## config.mk

```make
export PLATFORM = asap7
export DESIGN_NAME = busdebugger_command_ctrl
export DESIGN_NICKNAME = d
export VERILOG_FILES = /design/src/rtl/busdebugger_cmd_pkg.sv /design/src/rtl/edge_sync.sv /design/src/rtl/busdebugger_command_ctrl.sv
export SDC_FILE = /design/constraint.sdc
export NUM_CORES = 1
export LEC_CHECK = 0
export BUFFER_PORTS_ARGS = -buffer_cell BUFx4_ASAP7_75t_R
export CELL_PAD_IN_SITES_DETAIL_PLACEMENT = 0
export CELL_PAD_IN_SITES_GLOBAL_PLACEMENT = 1
export CORE_ASPECT_RATIO = 1.25
export CORE_MARGIN = 1
export CORE_UTILIZATION = 50
export CORNER = TC
export CTS_CLUSTER_SIZE = 10
export DETAILED_ROUTE_END_ITERATION = 16
export PLACE_DENSITY = 0.87
export REMOVE_ABC_BUFFERS = 1
export SLEW_MARGIN = 20
export SYNTH_ARGS = -nofsm -noshare
export SYNTH_HDL_FRONTEND = slang
export SYNTH_SLANG_ARGS = --single-unit
```

## constraint.sdc

```tcl
# times in ps, capacitances in fF
create_clock -name comm_clock -period 630 [get_ports comm_clock]
set_input_delay 0 -clock comm_clock [delete_from_list [all_inputs] [get_ports comm_clock]]
set_output_delay 0 -clock comm_clock [all_outputs]
set_load 1 [all_outputs]
```

## src/rtl/busdebugger_cmd_pkg.sv

```systemverilog
// Shared command/reply byte codes and controller state encoding for the
// bus debugger serial command path.
package busdebugger_cmd_pkg;

  localparam logic [7:0] CMD_ADDR   = 8'h41;  // 'A'
  localparam logic [7:0] CMD_DUMP   = 8'h44;  // 'D'
  localparam logic [7:0] CMD_EN     = 8'h45;  // 'E'
  localparam logic [7:0] CMD_DIS    = 8'h46;  // 'F'
  localparam logic [7:0] CMD_ARM    = 8'h52;  // 'R'
  localparam logic [7:0] CMD_STATUS = 8'h53;  // 'S'
  localparam logic [7:0] CMD_TRIG   = 8'h54;  // 'T'

  localparam logic [7:0] RPL_OK   = 8'h4B;  // 'K'
  localparam logic [7:0] RPL_BUSY = 8'h42;  // 'B'
  localparam logic [7:0] RPL_ERR  = 8'h3F;  // '?'
  localparam logic [7:0] RPL_END  = 8'h45;  // 'E'

  typedef enum logic [2:0] {
    ST_IDLE,
    ST_ARG,
    ST_REPLY,
    ST_DUMP,
    ST_DUMP_TERM
  } state_t;

endpackage

```

## src/rtl/edge_sync.sv

```systemverilog
// Optional N-flop synchroniser followed by a one-cycle rising-edge pulse.
// SYNC_STAGES = 0 gives a plain edge detector for same-domain inputs.
module edge_sync #(
  parameter int SYNC_STAGES = 2
) (
  input  logic clk,
  input  logic rst_n,
  input  logic din,
  output logic pulse
);

  logic synced;
  logic prev;

  generate
    if (SYNC_STAGES == 0) begin : g_direct
      assign synced = din;
    end else begin : g_sync
      logic [SYNC_STAGES-1:0] chain;

      // NOTE: flops use non-blocking assignments so every stage samples the
      // value from before the edge; blocking here would collapse the chain.
      always_ff @(posedge clk or negedge rst_n) begin
        if (!rst_n) begin
          chain <= '0;
        end else begin
          chain[0] <= din;
          for (int i = 1; i < SYNC_STAGES; i++) begin
            chain[i] <= chain[i-1];
          end
        end
      end

      assign synced = chain[SYNC_STAGES-1];
    end
  endgenerate

  always_ff @(posedge clk or negedge rst_n) begin
    if (!rst_n) prev <= 1'b0;
    else        prev <= synced;
  end

  assign pulse = synced & ~prev;

endmodule

```

## src/rtl/busdebugger_command_ctrl.sv

```systemverilog
// Serial command controller: decodes USART command bytes, sequences the
// snooper/dumper and arbitrates the TX byte stream between dumper and replies.
module busdebugger_command_ctrl
  import busdebugger_cmd_pkg::*;
#(
  parameter int ADDR_WIDTH     = 32,
  parameter int TIMEOUT_CYCLES = 1000000
) (
  input  logic                  comm_clock,
  input  logic                  reset_n,
  input  logic                  rx_valid,
  output logic                  rx_ready,
  input  logic [7:0]            rx_data,
  output logic                  record_start,
  output logic                  record_trigger,
  input  logic                  record_end,
  output logic [ADDR_WIDTH-1:0] trigger_addr,
  output logic                  trigger_enable,
  output logic                  dump_start,
  input  logic                  dump_end,
  input  logic                  dump_valid,
  output logic                  dump_ready,
  input  logic [7:0]            dump_data,
  output logic                  tx_valid,
  input  logic                  tx_ready,
  output logic [7:0]            tx_data
);

  localparam int NBYTES = ADDR_WIDTH / 8;
  localparam int CW     = $clog2(NBYTES + 1);
  localparam int TW     = (TIMEOUT_CYCLES > 2) ? $clog2(TIMEOUT_CYCLES) : 1;
  localparam logic [CW-1:0] LAST_BYTE = CW'(NBYTES - 1);
  localparam logic [TW-1:0] TIMER_MAX = TW'(TIMEOUT_CYCLES - 1);

  state_t        state;
  logic [7:0]    reply;
  logic          reply_valid;
  logic          armed;
  logic          complete;
  logic [CW-1:0] byte_cnt;
  logic [TW-1:0] timer;

  logic rec_end_pulse;
  logic dump_end_pulse;
  logic accept;
  logic armed_eff;
  logic complete_eff;
  logic in_dump;

  edge_sync #(.SYNC_STAGES(2)) u_rec_end_sync (
    .clk   (comm_clock),
    .rst_n (reset_n),
    .din   (record_end),
    .pulse (rec_end_pulse)
  );

  edge_sync #(.SYNC_STAGES(0)) u_dump_end_edge (
    .clk   (comm_clock),
    .rst_n (reset_n),
    .din   (dump_end),
    .pulse (dump_end_pulse)
  );

  // A capture-complete edge lands before any command decoded in the same
  // cycle, so 'R', 'S' and 'D' all see the post-capture view.
  assign armed_eff    = armed & ~rec_end_pulse;
  assign complete_eff = complete | (armed & rec_end_pulse);
  assign accept       = rx_valid & rx_ready;
  assign in_dump      = (state == ST_DUMP);

  assign record_start = armed;
  assign tx_valid     = reply_valid | (in_dump & dump_valid);
  assign tx_data      = in_dump ? dump_data : reply;
  assign dump_ready   = in_dump & tx_ready;

  always_ff @(posedge comm_clock or negedge reset_n) begin
    if (!reset_n) begin
      state          <= ST_IDLE;
      reply          <= '0;
      reply_valid    <= 1'b0;
      rx_ready       <= 1'b0;
      armed          <= 1'b0;
      complete       <= 1'b0;
      byte_cnt       <= '0;
      timer          <= '0;
      trigger_addr   <= '0;
      trigger_enable <= 1'b0;
      record_trigger <= 1'b0;
      dump_start     <= 1'b0;
    end else begin
      armed          <= armed_eff;
      complete       <= complete_eff;
      record_trigger <= 1'b0;
      dump_start     <= 1'b0;

      case (state)
        ST_IDLE: begin
          rx_ready <= 1'b1;
          if (accept) begin
            // Default outcome is a single-byte 'K' reply; commands override.
            state       <= ST_REPLY;
            reply       <= RPL_OK;
            reply_valid <= 1'b1;
            rx_ready    <= 1'b0;
            case (rx_data)
              CMD_ADDR: begin
                state       <= ST_ARG;
                reply_valid <= 1'b0;
                rx_ready    <= 1'b1;
                byte_cnt    <= '0;
                timer       <= '0;
              end
              CMD_ARM: begin
                if (armed_eff) begin
                  reply <= RPL_BUSY;
                end else begin
                  armed    <= 1'b1;
                  complete <= 1'b0;
                end
              end
              CMD_TRIG:   record_trigger <= 1'b1;
              CMD_EN:     trigger_enable <= 1'b1;
              CMD_DIS:    trigger_enable <= 1'b0;
              CMD_STATUS: reply <= {5'b0, complete_eff, trigger_enable, armed_eff};
              CMD_DUMP: begin
                if (armed_eff) begin
                  reply <= RPL_BUSY;
                end else begin
                  dump_start  <= 1'b1;
                  state       <= ST_DUMP;
                  reply_valid <= 1'b0;
                end
              end
              default: reply <= RPL_ERR;
            endcase
          end
        end

        ST_ARG: begin
          if (accept) begin
            trigger_addr <= {trigger_addr[ADDR_WIDTH-9:0], rx_data};
            timer        <= '0;
            byte_cnt     <= byte_cnt + 1'b1;
            if (byte_cnt == LAST_BYTE) begin
              state       <= ST_REPLY;
              reply       <= RPL_OK;
              reply_valid <= 1'b1;
              rx_ready    <= 1'b0;
            end
          end else if (timer == TIMER_MAX) begin
            // Abort keeps whatever bytes were already shifted in.
            state       <= ST_REPLY;
            reply       <= RPL_ERR;
            reply_valid <= 1'b1;
            rx_ready    <= 1'b0;
          end else begin
            timer <= timer + 1'b1;
          end
        end

        ST_REPLY, ST_DUMP_TERM: begin
          if (tx_ready) begin
            state       <= ST_IDLE;
            reply_valid <= 1'b0;
            rx_ready    <= 1'b1;
          end
        end

        ST_DUMP: begin
          if (dump_end_pulse) begin
            state       <= ST_DUMP_TERM;
            reply       <= RPL_END;
            reply_valid <= 1'b1;
          end
        end

        default: state <= ST_IDLE;
      endcase
    end
  end

endmodule

```

==> flow_summary.ini, run 1 <==
[outcome]
outcome = complete, no violations

[synthesis]
ys_ff_latch = 75
netlist.top_cell.by_area = DFFASRHQNx1
synth_common_cells = DFFASRHQNx1, INVx1, OA21x2, NAND2x1, AO21x1
ys_seq_area_share_pct = 47.70
yosys.area.top_type_share_pct = 47.70
yosys_warnings = 1
async_reset_ff_share_pct = 100.0
synth.area.top_cells = DFFASRHQNx1, OA21x2, NAND2x1, INVx1, AO21x1
synth_ff_type = DFFASRHQNx1
synth-adder-area-share_pct = 0
syn-mean-instance-area_um2 = 0.1389
synthXorXnorAreaFrac_pct = 0.2691
netlist_area_um2 = 59.60
synthSimpleGateAreaFrac_pct = 21.31
synth_comb_area_leader = compound AO/OA/AOI/OAI gates
synthDistinctLibCells = 30
yosysMostFrequentCell = DFFASRHQNx1
synth-compound-area-share_pct = 22.87
syn_inst = 429

[cts]
cts_setup_buffers = 0
clockBufferDepth = 2
cts_tree = built
numCtsBuffers = 9
root_buffer = BUFx4
clk_latency_ps = 64
clk_pin_slew_worst_paths_ps = 25
ctsHtreeMaxLevel = 3
cts.sinks = 75
hold_buffers = 31

[critical_path]
crit_path_start_kind = register
cp-end-kind = register
worst-path-max-fanout = 19
critPathArrivalTime_ps = 503
required_ps = 679
ff2ff_setup_slack_ps = 176
path_class = reg2reg

[sta]
fin_skew_ps = 4.817
rsz0062_at_grt = no
fmax_mhz = 2202
period_share_pct = 72.07
finalSetupViolCount = 0
tightest_slew_ps = 191.9
drv_slew = 0
slew_headroom_pct = 40.05
tns_ps = 0
hold_viol = 0
period_needed_ps = 454.1

[placed_design]
port_buffers = 69
gp_congestion = 0.5720
hpwl_um = 843.4

[floorplanning]
initial_utilization_pct = 51.62
core_area_um2 = 115.5
die-area_um2 = 167.1
die_x_um = 11.77
fp.dieH_um = 14.21
ios = 70
rows = 44

[layout]
ff_latch_area_um2 = 28.43
antenna_cells = 0
area_growth_pct = 25.83
layout-drive-gt1-share_pct = 35.00
fin_nets = 618
multi_input_area_um2 = 26.49
fillers = 668
fin_util_pct = 64.95

[detailed_routing]
wl_per_cell_um = 1.712
vias = 4375
drc = 0
drt-vias-per-instance = 6.359
first_iter_violations = 168
drt-total-wl_mm = 1.178
wl_m2_um = 434
ant_nets = 0
wl_m4_um = 97
drt_pass1_iterations = 3
wl_m3_um = 602

[worst_hold_path]
hp-class = in2reg

[global_route]
grtUsageTotal_pct = 8.825
grt_pass1_vias = 4118
grt_max_degree = 76
grt_pass1_wl_mm = 1.896
grt_remaining_overflow = 0

[pwr]
leakage_nw = 58.57
ir_worst_vdd_mv = 2.377
p_per_area_mw_per_mm2 = 7047

[flow_run]
maxCapViolations = 0
metal layers:
metal  part of all wire, %  vias up  global-route usage [%]
M7                       0        -                       0
M6                       0        0                       0
M5                     3.7        0                   2.580
M4                     8.2       49                   2.567
M3                      51      191                   18.46
M2                      37     2441                   19.41
M1                       -     1694                       -
per-stage QoR:
step           cell area [um^2]  hold slack, ps  instances  power [mW]  worst slack, ps
3_5_place_dp              70.79           12.59        639      0.4360            177.0
5_1_grt                   75.00           2.016        688      0.5492            164.9
6_report                  75.00           4.565        688      0.5285            175.9
3_3_place_gp              70.79           12.59        639      0.4332            185.6
2_1_floorplan             61.09          -21.16        481      0.3663            56.62
4_1_cts                   74.85           1.130        686      0.5306            179.2
logic make-up (layout without fill, tap and decap cells):
| family | count (synthesis) | after routing |
|---|---|---|
| xor+xnor | 1 | 1 |
| simple gates | 139 | 139 |
| buf+inv | 88 | 185 |
| compound gates | 125 | 125 |
| flops | 75 | 75 |
| other cells | 1 | 75 |
critical path, cell delays in order, from the launching register on:
cell and delay (ps):
DFFASRHQNx1 98, INVx1 60, AND3x1 100, AOI221x1 58, OA211x2 63, OA211x2 44
AOI21x1 13
cell usage in the layout (no fill, tap or decap), drive strengths merged:
cell,n
AND2,17
AND3,10
AND4,7
AND5,5
AO21,31
AO211,1
AO31,1
AO32,1
AOI21,10
AOI211,2
AOI22,1
AOI221,1
BUF,113
DFFASRHQN,75
INV,72
NAND2,40
NOR2,18
NOR3,1
OA21,41
OA211,16
OA22,1
OAI21,17
OAI22,2
OR2,13
OR3,16
OR4,9
OR5,3
TIEHI,75
XNOR2,1
final timing paths:
path / startpoint / end / cells past startpoint
worst max-delay path: state[0]$_DFFE_PN0P_ / reply[0]$_DFFE_PN0P_ / 6
worst min-delay path: rx_data[0] / trigger_addr[0]$_DFFE_PN0P_ / 4
worst max register to register: state[0]$_DFFE_PN0P_ / reply[0]$_DFFE_PN0P_ / 6
worst min register to register: u_rec_end_sync.g_sync.chain[0]$_DFF_PN0_ / u_rec_end_sync.g_sync.chain[1]$_DFF_PN0_ / 1
max in group asynchronous: reset_n / trigger_addr[21]$_DFFE_PN0P_ / 5
min in group asynchronous: reset_n / timer[16]$_DFFE_PN0P_ / 5
power by group:
group / total [mW] / internal, mW / switching [mW] / leakage (nW)
registers: 0.224 / 0.182 / 0.0413 / 12.7
logic: 0.212 / 0.119 / 0.0930 / 43.8
clock network: 0.0930 / 0.0378 / 0.0552 / 2.10
total: 0.529 / 0.339 / 0.190 / 58.6
layout make-up:
cell class | instances | area share [%]
sequential | 75 | 37.91
multi-input combinational | 265 | 35.32
timing repair buffer | 103 | 12.85
tie | 75 | 4.374
inverter | 66 | 3.849
tap | 88 | 3.421
clock buffer | 10 | 1.497
clock inverter | 6 | 0.7776
state kept, by name, summed over array words and instances, names as in the netlist:
signal	count
dump_start	1
state	3
reply_valid	1
trigger_addr	32
record_trigger	1
u_rec_end_sync.prev	1
rx_ready	1
trigger_enable	1
u_dump_end_edge.prev	1
u_rec_end_sync.g_sync.chain	2
timer	20
complete	1
reply	6
byte_cnt	3
record_start	1
(Power assumes the default switching activity.)
==> run 2, diff against run 1 <==
--- a/config.mk
+++ b/config.mk
@@ -10,11 +10,11 @@
 export CELL_PAD_IN_SITES_GLOBAL_PLACEMENT = 1
 export CORE_ASPECT_RATIO = 1.25
 export CORE_MARGIN = 1
-export CORE_UTILIZATION = 50
+export CORE_UTILIZATION = 46
 export CORNER = TC
 export CTS_CLUSTER_SIZE = 10
 export DETAILED_ROUTE_END_ITERATION = 16
-export PLACE_DENSITY = 0.87
+export PLACE_DENSITY = 0.81
 export REMOVE_ABC_BUFFERS = 1
 export SLEW_MARGIN = 20
 export SYNTH_ARGS = -nofsm -noshare
==> constraint.sdc (replaced) <==
# times in ps, capacitances in fF
create_clock -name comm_clock -period 475 [get_ports comm_clock]
set_input_delay 0 -clock comm_clock [delete_from_list [all_inputs] [get_ports comm_clock]]
set_output_delay 0 -clock comm_clock [all_outputs]
set_load 1 [all_outputs]
==> run 2 against run 1 <==
Compared with the run above:
- core utilization fell by 5.2 points
- global-route usage fell by 0.40 points
- clock-buffer cell count rose by 1
- combinational power rose by 33%
- wire length rose by 1.3%
- critical endpoint is now timer[18]$_DFFE_PN0P_
==> flow_summary.ini, run 2 (synthesis gave the netlist of run 1 again) <==
[global_route]
grt_pass1_vias = 4124
grt_remaining_overflow = 0
grt_max_degree = 76
grtUsageTotal_pct = 8.423
grt_pass1_wl_mm = 1.945

[critical_path]
r2r_cells = 6
required_ps = 521
worst-path-max-fanout = 8
path_class = reg2reg
critPathArrivalTime_ps = 439
r2r-start = timer[0]$_DFFE_PN0P_
crit_path_start_kind = register
ff2ff_setup_slack_ps = 82
reg2reg_to = timer[18]$_DFFE_PN0P_
cp-end-kind = register

[floorplanning]
die_x_um = 12.18
die-area_um2 = 179.4
fp.dieH_um = 14.73
initial_utilization_pct = 47.27
core_area_um2 = 126.1
rows = 46
ios = 70

[pwr]
fin_total_pwr_mw = 0.7052
p_per_area_mw_per_mm2 = 9362
leakage_nw = 59.02
ir_worst_vdd_mv = 3.085

[detailed_routing]
drc = 0
vias = 4381
drt-vias-per-instance = 6.313
wl_per_cell_um = 1.719
ant_nets = 0
drt_pass1_iterations = 4
first_iter_violations = 186
drt-total-wl_mm = 1.193

[sta]
period_share_pct = 82.65
drv_slew = 0
slew_headroom_pct = 46.77
finalSetupViolCount = 0
hold_viol = 0
fmax_mhz = 2547
period_needed_ps = 392.6
rsz0062_at_grt = no
fin_skew_ps = 4.629
tightest_slew_ps = 170.3

[cts]
numCtsBuffers = 9
cts_tree = built
ctsHtreeMaxLevel = 3
clk_pin_slew_worst_paths_ps = 25
cts.sinks = 75
clk_latency_ps = 64
root_buffer = BUFx4
clockBufferDepth = 2

[layout]
layout_common_cells = BUFx4, DFFASRHQNx1, TIEHIx1
layout_commonest_cell = BUFx4
area_growth_pct = 26.37
fin_util_pct = 59.74
instances_no_fill = 694
layout-drive-gt1-share_pct = 35.22
reg.largest.list = trigger_addr: 32 flops, timer: 20 flops, reply: 6 flops
fin_nets = 620
largest_reg_flops = 32
max_flop_register = trigger_addr
design_area_um2 = 75.32
antenna_cells = 0

[outcome]
outcome = complete, no violations

[worst_hold_path]
hp-class = in2reg
worstHoldStart = rx_data[3]
min_to = dump_start$_DFF_PN0_
hold_depth = 4

[placed_design]
port_buffers = 69
postPlaceCellArea_um2 = 71.08
hpwl_um = 864
dp.cells = 645
gp_congestion = 0.5142

[flow_run]
maxCapViolations = 0
-- run 2: how the worst max path moves through the flow --
stage / to / startpoint
floorplan: reply[0]$_DFFE_PN0P_ / state[0]$_DFFE_PN0P_
global placement: timer[18]$_DFFE_PN0P_ / timer[0]$_DFFE_PN0P_
detailed placement: timer[18]$_DFFE_PN0P_ / timer[0]$_DFFE_PN0P_
CTS: timer[18]$_DFFE_PN0P_ / timer[0]$_DFFE_PN0P_
global route: timer[18]$_DFFE_PN0P_ / timer[0]$_DFFE_PN0P_
finish: timer[18]$_DFFE_PN0P_ / timer[0]$_DFFE_PN0P_
-- run 2: final cells by class --
cell class | instances | area, um^2
fill | 718 | 50.77
sequential | 75 | 28.43
multi-input combinational | 265 | 26.49
timing repair buffer | 105 | 9.812
tie | 75 | 3.281
inverter | 66 | 2.887
tap | 92 | 2.683
clock buffer | 11 | 1.327
clock inverter | 5 | 0.4082
-- run 2: critical path, stage by stage, from the launching register on --
cell and delay [ps]:
DFFASRHQNx1 80, OR3x1 58, OR5x1 71, OR4x1 67, OR4x1 50, OR3x1 34
AOI21x1 13
-- run 2: power by group --
group | internal (mW) | switching, mW | leakage, nW | total, mW
sequential | 0.242 | 0.0542 | 12.7 | 0.296
combinational | 0.158 | 0.125 | 44.2 | 0.283
clock | 0.0565 | 0.0701 | 2.15 | 0.127
-- run 2: metal layers --
metal	wire length, um	vias up	track usage, %
M1	-	1698	-
M6	0	0	0
M4	81	57	2.152
M7	0	-	0
M2	440	2407	17.98
M3	618	219	17.98
M5	52	0	2.884
-- run 2: timing repair --
item / in CTS / in global routing
endpoints found under the hold margin: 90 / 2
hold buffers: 31 / 2
setup buffers: 0 / 0
-- run 2: through the flow --
stage	setup WS [ps]	setup TNS, ps	hold slack, ps
CTS	84.11	0	0.5871
floorplan	-98.38	-677.4	-21.16
global route	75.16	0	1.283
finish	82.42	0	1.258
detailed placement	85.01	0	12.70
global placement	90.21	0	12.63
==> run 3, diff against run 2 <==
--- a/config.mk
+++ b/config.mk
@@ -5,16 +5,17 @@
 export SDC_FILE = /design/constraint.sdc
 export NUM_CORES = 1
 export LEC_CHECK = 0
+export ABC_AREA = 1
 export BUFFER_PORTS_ARGS = -buffer_cell BUFx4_ASAP7_75t_R
 export CELL_PAD_IN_SITES_DETAIL_PLACEMENT = 0
 export CELL_PAD_IN_SITES_GLOBAL_PLACEMENT = 1
 export CORE_ASPECT_RATIO = 1.25
 export CORE_MARGIN = 1
-export CORE_UTILIZATION = 46
+export CORE_UTILIZATION = 42
 export CORNER = TC
 export CTS_CLUSTER_SIZE = 10
 export DETAILED_ROUTE_END_ITERATION = 16
-export PLACE_DENSITY = 0.81
+export PLACE_DENSITY = 0.78
 export REMOVE_ABC_BUFFERS = 1
 export SLEW_MARGIN = 20
 export SYNTH_ARGS = -nofsm -noshare
==> constraint.sdc (replaced) <==
# times in ps, capacitances in fF
create_clock -name comm_clock -period 323 [get_ports comm_clock]
set_input_delay 0 -clock comm_clock [delete_from_list [all_inputs] [get_ports comm_clock]]
set_output_delay 0 -clock comm_clock [all_outputs]
set_load 1 [all_outputs]
==> run 3 against run 2 <==
Compared with the run above:
- fmax grew 27%
- design area grew 7.3%
- cell count grew 9.4%
- critical endpoint is now rx_ready$_DFFE_PN0P_
- hold slack gained 3.8 ps
- global-route usage shrank 0.68 points
- combinational power shrank 2%
- highest routed layer unchanged
==> flow_summary.ini, run 3 <==
[outcome]
outcome = complete, no violations

[cts]
clk_pin_slew_worst_paths_ps = 25
cts.sinks = 75
cts_tree = built
root_buffer = BUFx4
clockBufferDepth = 2
clk_latency_ps = 63
ctsHtreeMaxLevel = 3
numCtsBuffers = 9

[flow_run]
maxCapViolations = 0

[placed_design]
gp_congestion = 0.5166
port_buffers = 69
postPlaceCellArea_um2 = 76.87
hpwl_um = 911.9

[sta]
fmax_mhz = 3242
rsz0062_at_grt = no
period_share_pct = 95.51
slew_headroom_pct = 57.89
tightest_slew_ps = 134.7
fin_skew_ps = 3.850
tns_ps = 0
drv_slew = 0
hold_viol = 0
period_needed_ps = 308.5
finalSetupViolCount = 0

[synthesis]
yosys.area.top_type_share_pct = 44.74
synth_comb_area_leader = simple AND/OR/NAND/NOR gates
synth_ff_type = DFFASRHQNx1
synthDistinctLibCells = 31
synth-compound-area-share_pct = 19.64
ys_seq_area_share_pct = 44.74
ys_ff_latch = 75
synth.area.top_cells = DFFASRHQNx1, AO21x1, AND3x1, NAND2x1, INVx1
synthXorXnorAreaFrac_pct = 1.514
netlist_area_um2 = 63.55
yosys_warnings = 1
syn_inst = 473
synth_common_cells = DFFASRHQNx1, INVx1, AO21x1, AND3x1, NAND2x1
synthSimpleGateAreaFrac_pct = 25.81
netlist.top_cell.by_area = DFFASRHQNx1
synth-adder-area-share_pct = 0
async_reset_ff_share_pct = 100.0
yosysMostFrequentCell = DFFASRHQNx1
syn-mean-instance-area_um2 = 0.1344

[layout]
antenna_cells = 0
area_growth_pct = 27.12
multi_input_area_um2 = 29.85
max_flop_register = trigger_addr
layout-drive-gt1-share_pct = 28.22
ff_latch_area_um2 = 28.43
layout_commonest_cell = BUFx4
fin_nets = 677
layout_common_cells = BUFx4, DFFASRHQNx1, TIEHIx1
design_area_um2 = 80.79
fillers = 854
reg.largest.list = trigger_addr: 32 flops, timer: 20 flops, reply: 6 flops
largest_reg_flops = 32

[floorplanning]
ios = 70
fp.dieH_um = 15.75
initial_utilization_pct = 42.95
die-area_um2 = 204.8
rows = 50
core_area_um2 = 148.0
die_x_um = 13.00

[critical_path]
path_class = reg2reg
required_ps = 369
cp-end-kind = register
critPathArrivalTime_ps = 355
worst-path-max-fanout = 18
crit_path_start_kind = register

[global_route]
grt_pass1_vias = 4439
grt_pass1_wl_mm = 2.068
grt_remaining_overflow = 0
grtUsageTotal_pct = 7.739
grt_max_degree = 76

[detailed_routing]
drt-vias-per-instance = 6.046
wl_per_cell_um = 1.626
ant_nets = 0
drt_pass1_iterations = 2
vias = 4589
wl_m3_um = 656
drt-total-wl_mm = 1.234
drc = 0
first_iter_violations = 111
wl_m4_um = 80
wl_m2_um = 456

[pwr]
p_per_area_mw_per_mm2 = 8760
leakage_nw = 66.22
ir_worst_vdd_mv = 3.960

[worst_hold_path]
hp-class = in2reg
run 3: changes by cell type after synthesis, sizes merged, moves of 7 or more:
cell,previous run,this run
AND3,10,42
NOR2,18,41
OAI21,17,27
AO21,31,63
INV,66,85
OR2,13,1
OA21,41,10
NAND3,0,7
OR3,16,6
OA211,16,0
run 3: area by class of cell:
cell class                 count  area share, %
timing repair buffer         112          13.19
inverter                      85          4.909
sequential                    75          35.19
clock inverter                 3         0.3068
tie                           75          4.061
clock buffer                  13          1.787
multi-input combinational    296          36.94
tap                          100          3.609
run 3: layer usage:
layer	track usage [%]	part of all wire, %
M2	16.60	37
M4	2.605	6.5
M5	2.038	3.3
M6	0	0
M7	0	0
M3	16.40	53
run 3: critical path, cell delays in order, from the launching register on:
cell	delay [ps]
DFFASRHQNx1	67
BUFx3	29
NOR2x2	19
NAND2x1	22
INVx4	29
AOI22x1	21
NAND2x1	22
NOR2x2	27
NAND3x1	27
AND2x2	25
run 3: report_power, final:
| group | internal [mW] | switching, mW |
|---|---|---|
| clock | 0.0838 | 0.0981 |
| sequential | 0.222 | 0.0261 |
| combinational | 0.128 | 0.150 |
| total | 0.433 | 0.274 |
run 3: kinds of logic after synthesis:
group / count (synthesis)
AO/OA/AOI/OAI: 121
XOR/XNOR: 6
buffers and inverters: 101
flip-flops: 75
other: 1
AND/OR/NAND/NOR: 169
run 3: timing repair:
action	in CTS	in global routing
setup endpoints to repair	7	1
endpoints found under the hold margin	89	11
setup buffers	1	0
pin swaps	0	0
hold buffers	28	1
run 3: final timing paths:
| path | start | endpoint | slack (ps) | depth (start not counted) |
|---|---|---|---|---|
| setup / recovery | state[0]$_DFFE_PN0P_ | rx_ready$_DFFE_PN0P_ | 15 | 9 |
| hold / removal | rx_data[1] | trigger_enable$_DFFE_PN0P_ | 5 | 6 |
| setup reg to reg | state[0]$_DFFE_PN0P_ | rx_ready$_DFFE_PN0P_ | 15 | 9 |
| hold reg to reg | u_rec_end_sync.g_sync.chain[0]$_DFF_PN0_ | u_rec_end_sync.g_sync.chain[1]$_DFF_PN0_ | 47 | 1 |
| max in group asynchronous | reset_n | trigger_addr[4]$_DFFE_PN0P_ | 265 | 5 |
| min in group asynchronous | reset_n | timer[5]$_DFFE_PN0P_ | 11 | 5 |
run 3: through the flow:
stage	cells	power, mW	hold WS, ps	setup WS [ps]	utilization, %
floorplan	531	0.4479	-21.16	-41.09	-
global placement	714	0.5246	12.68	29.12	51.94
detailed placement	714	0.5270	12.78	26.49	51.94
CTS	758	0.7113	0.6965	10.02	54.53
global route	759	0.7343	3.965	3.469	54.59
finish	759	0.7077	5.069	14.51	54.59
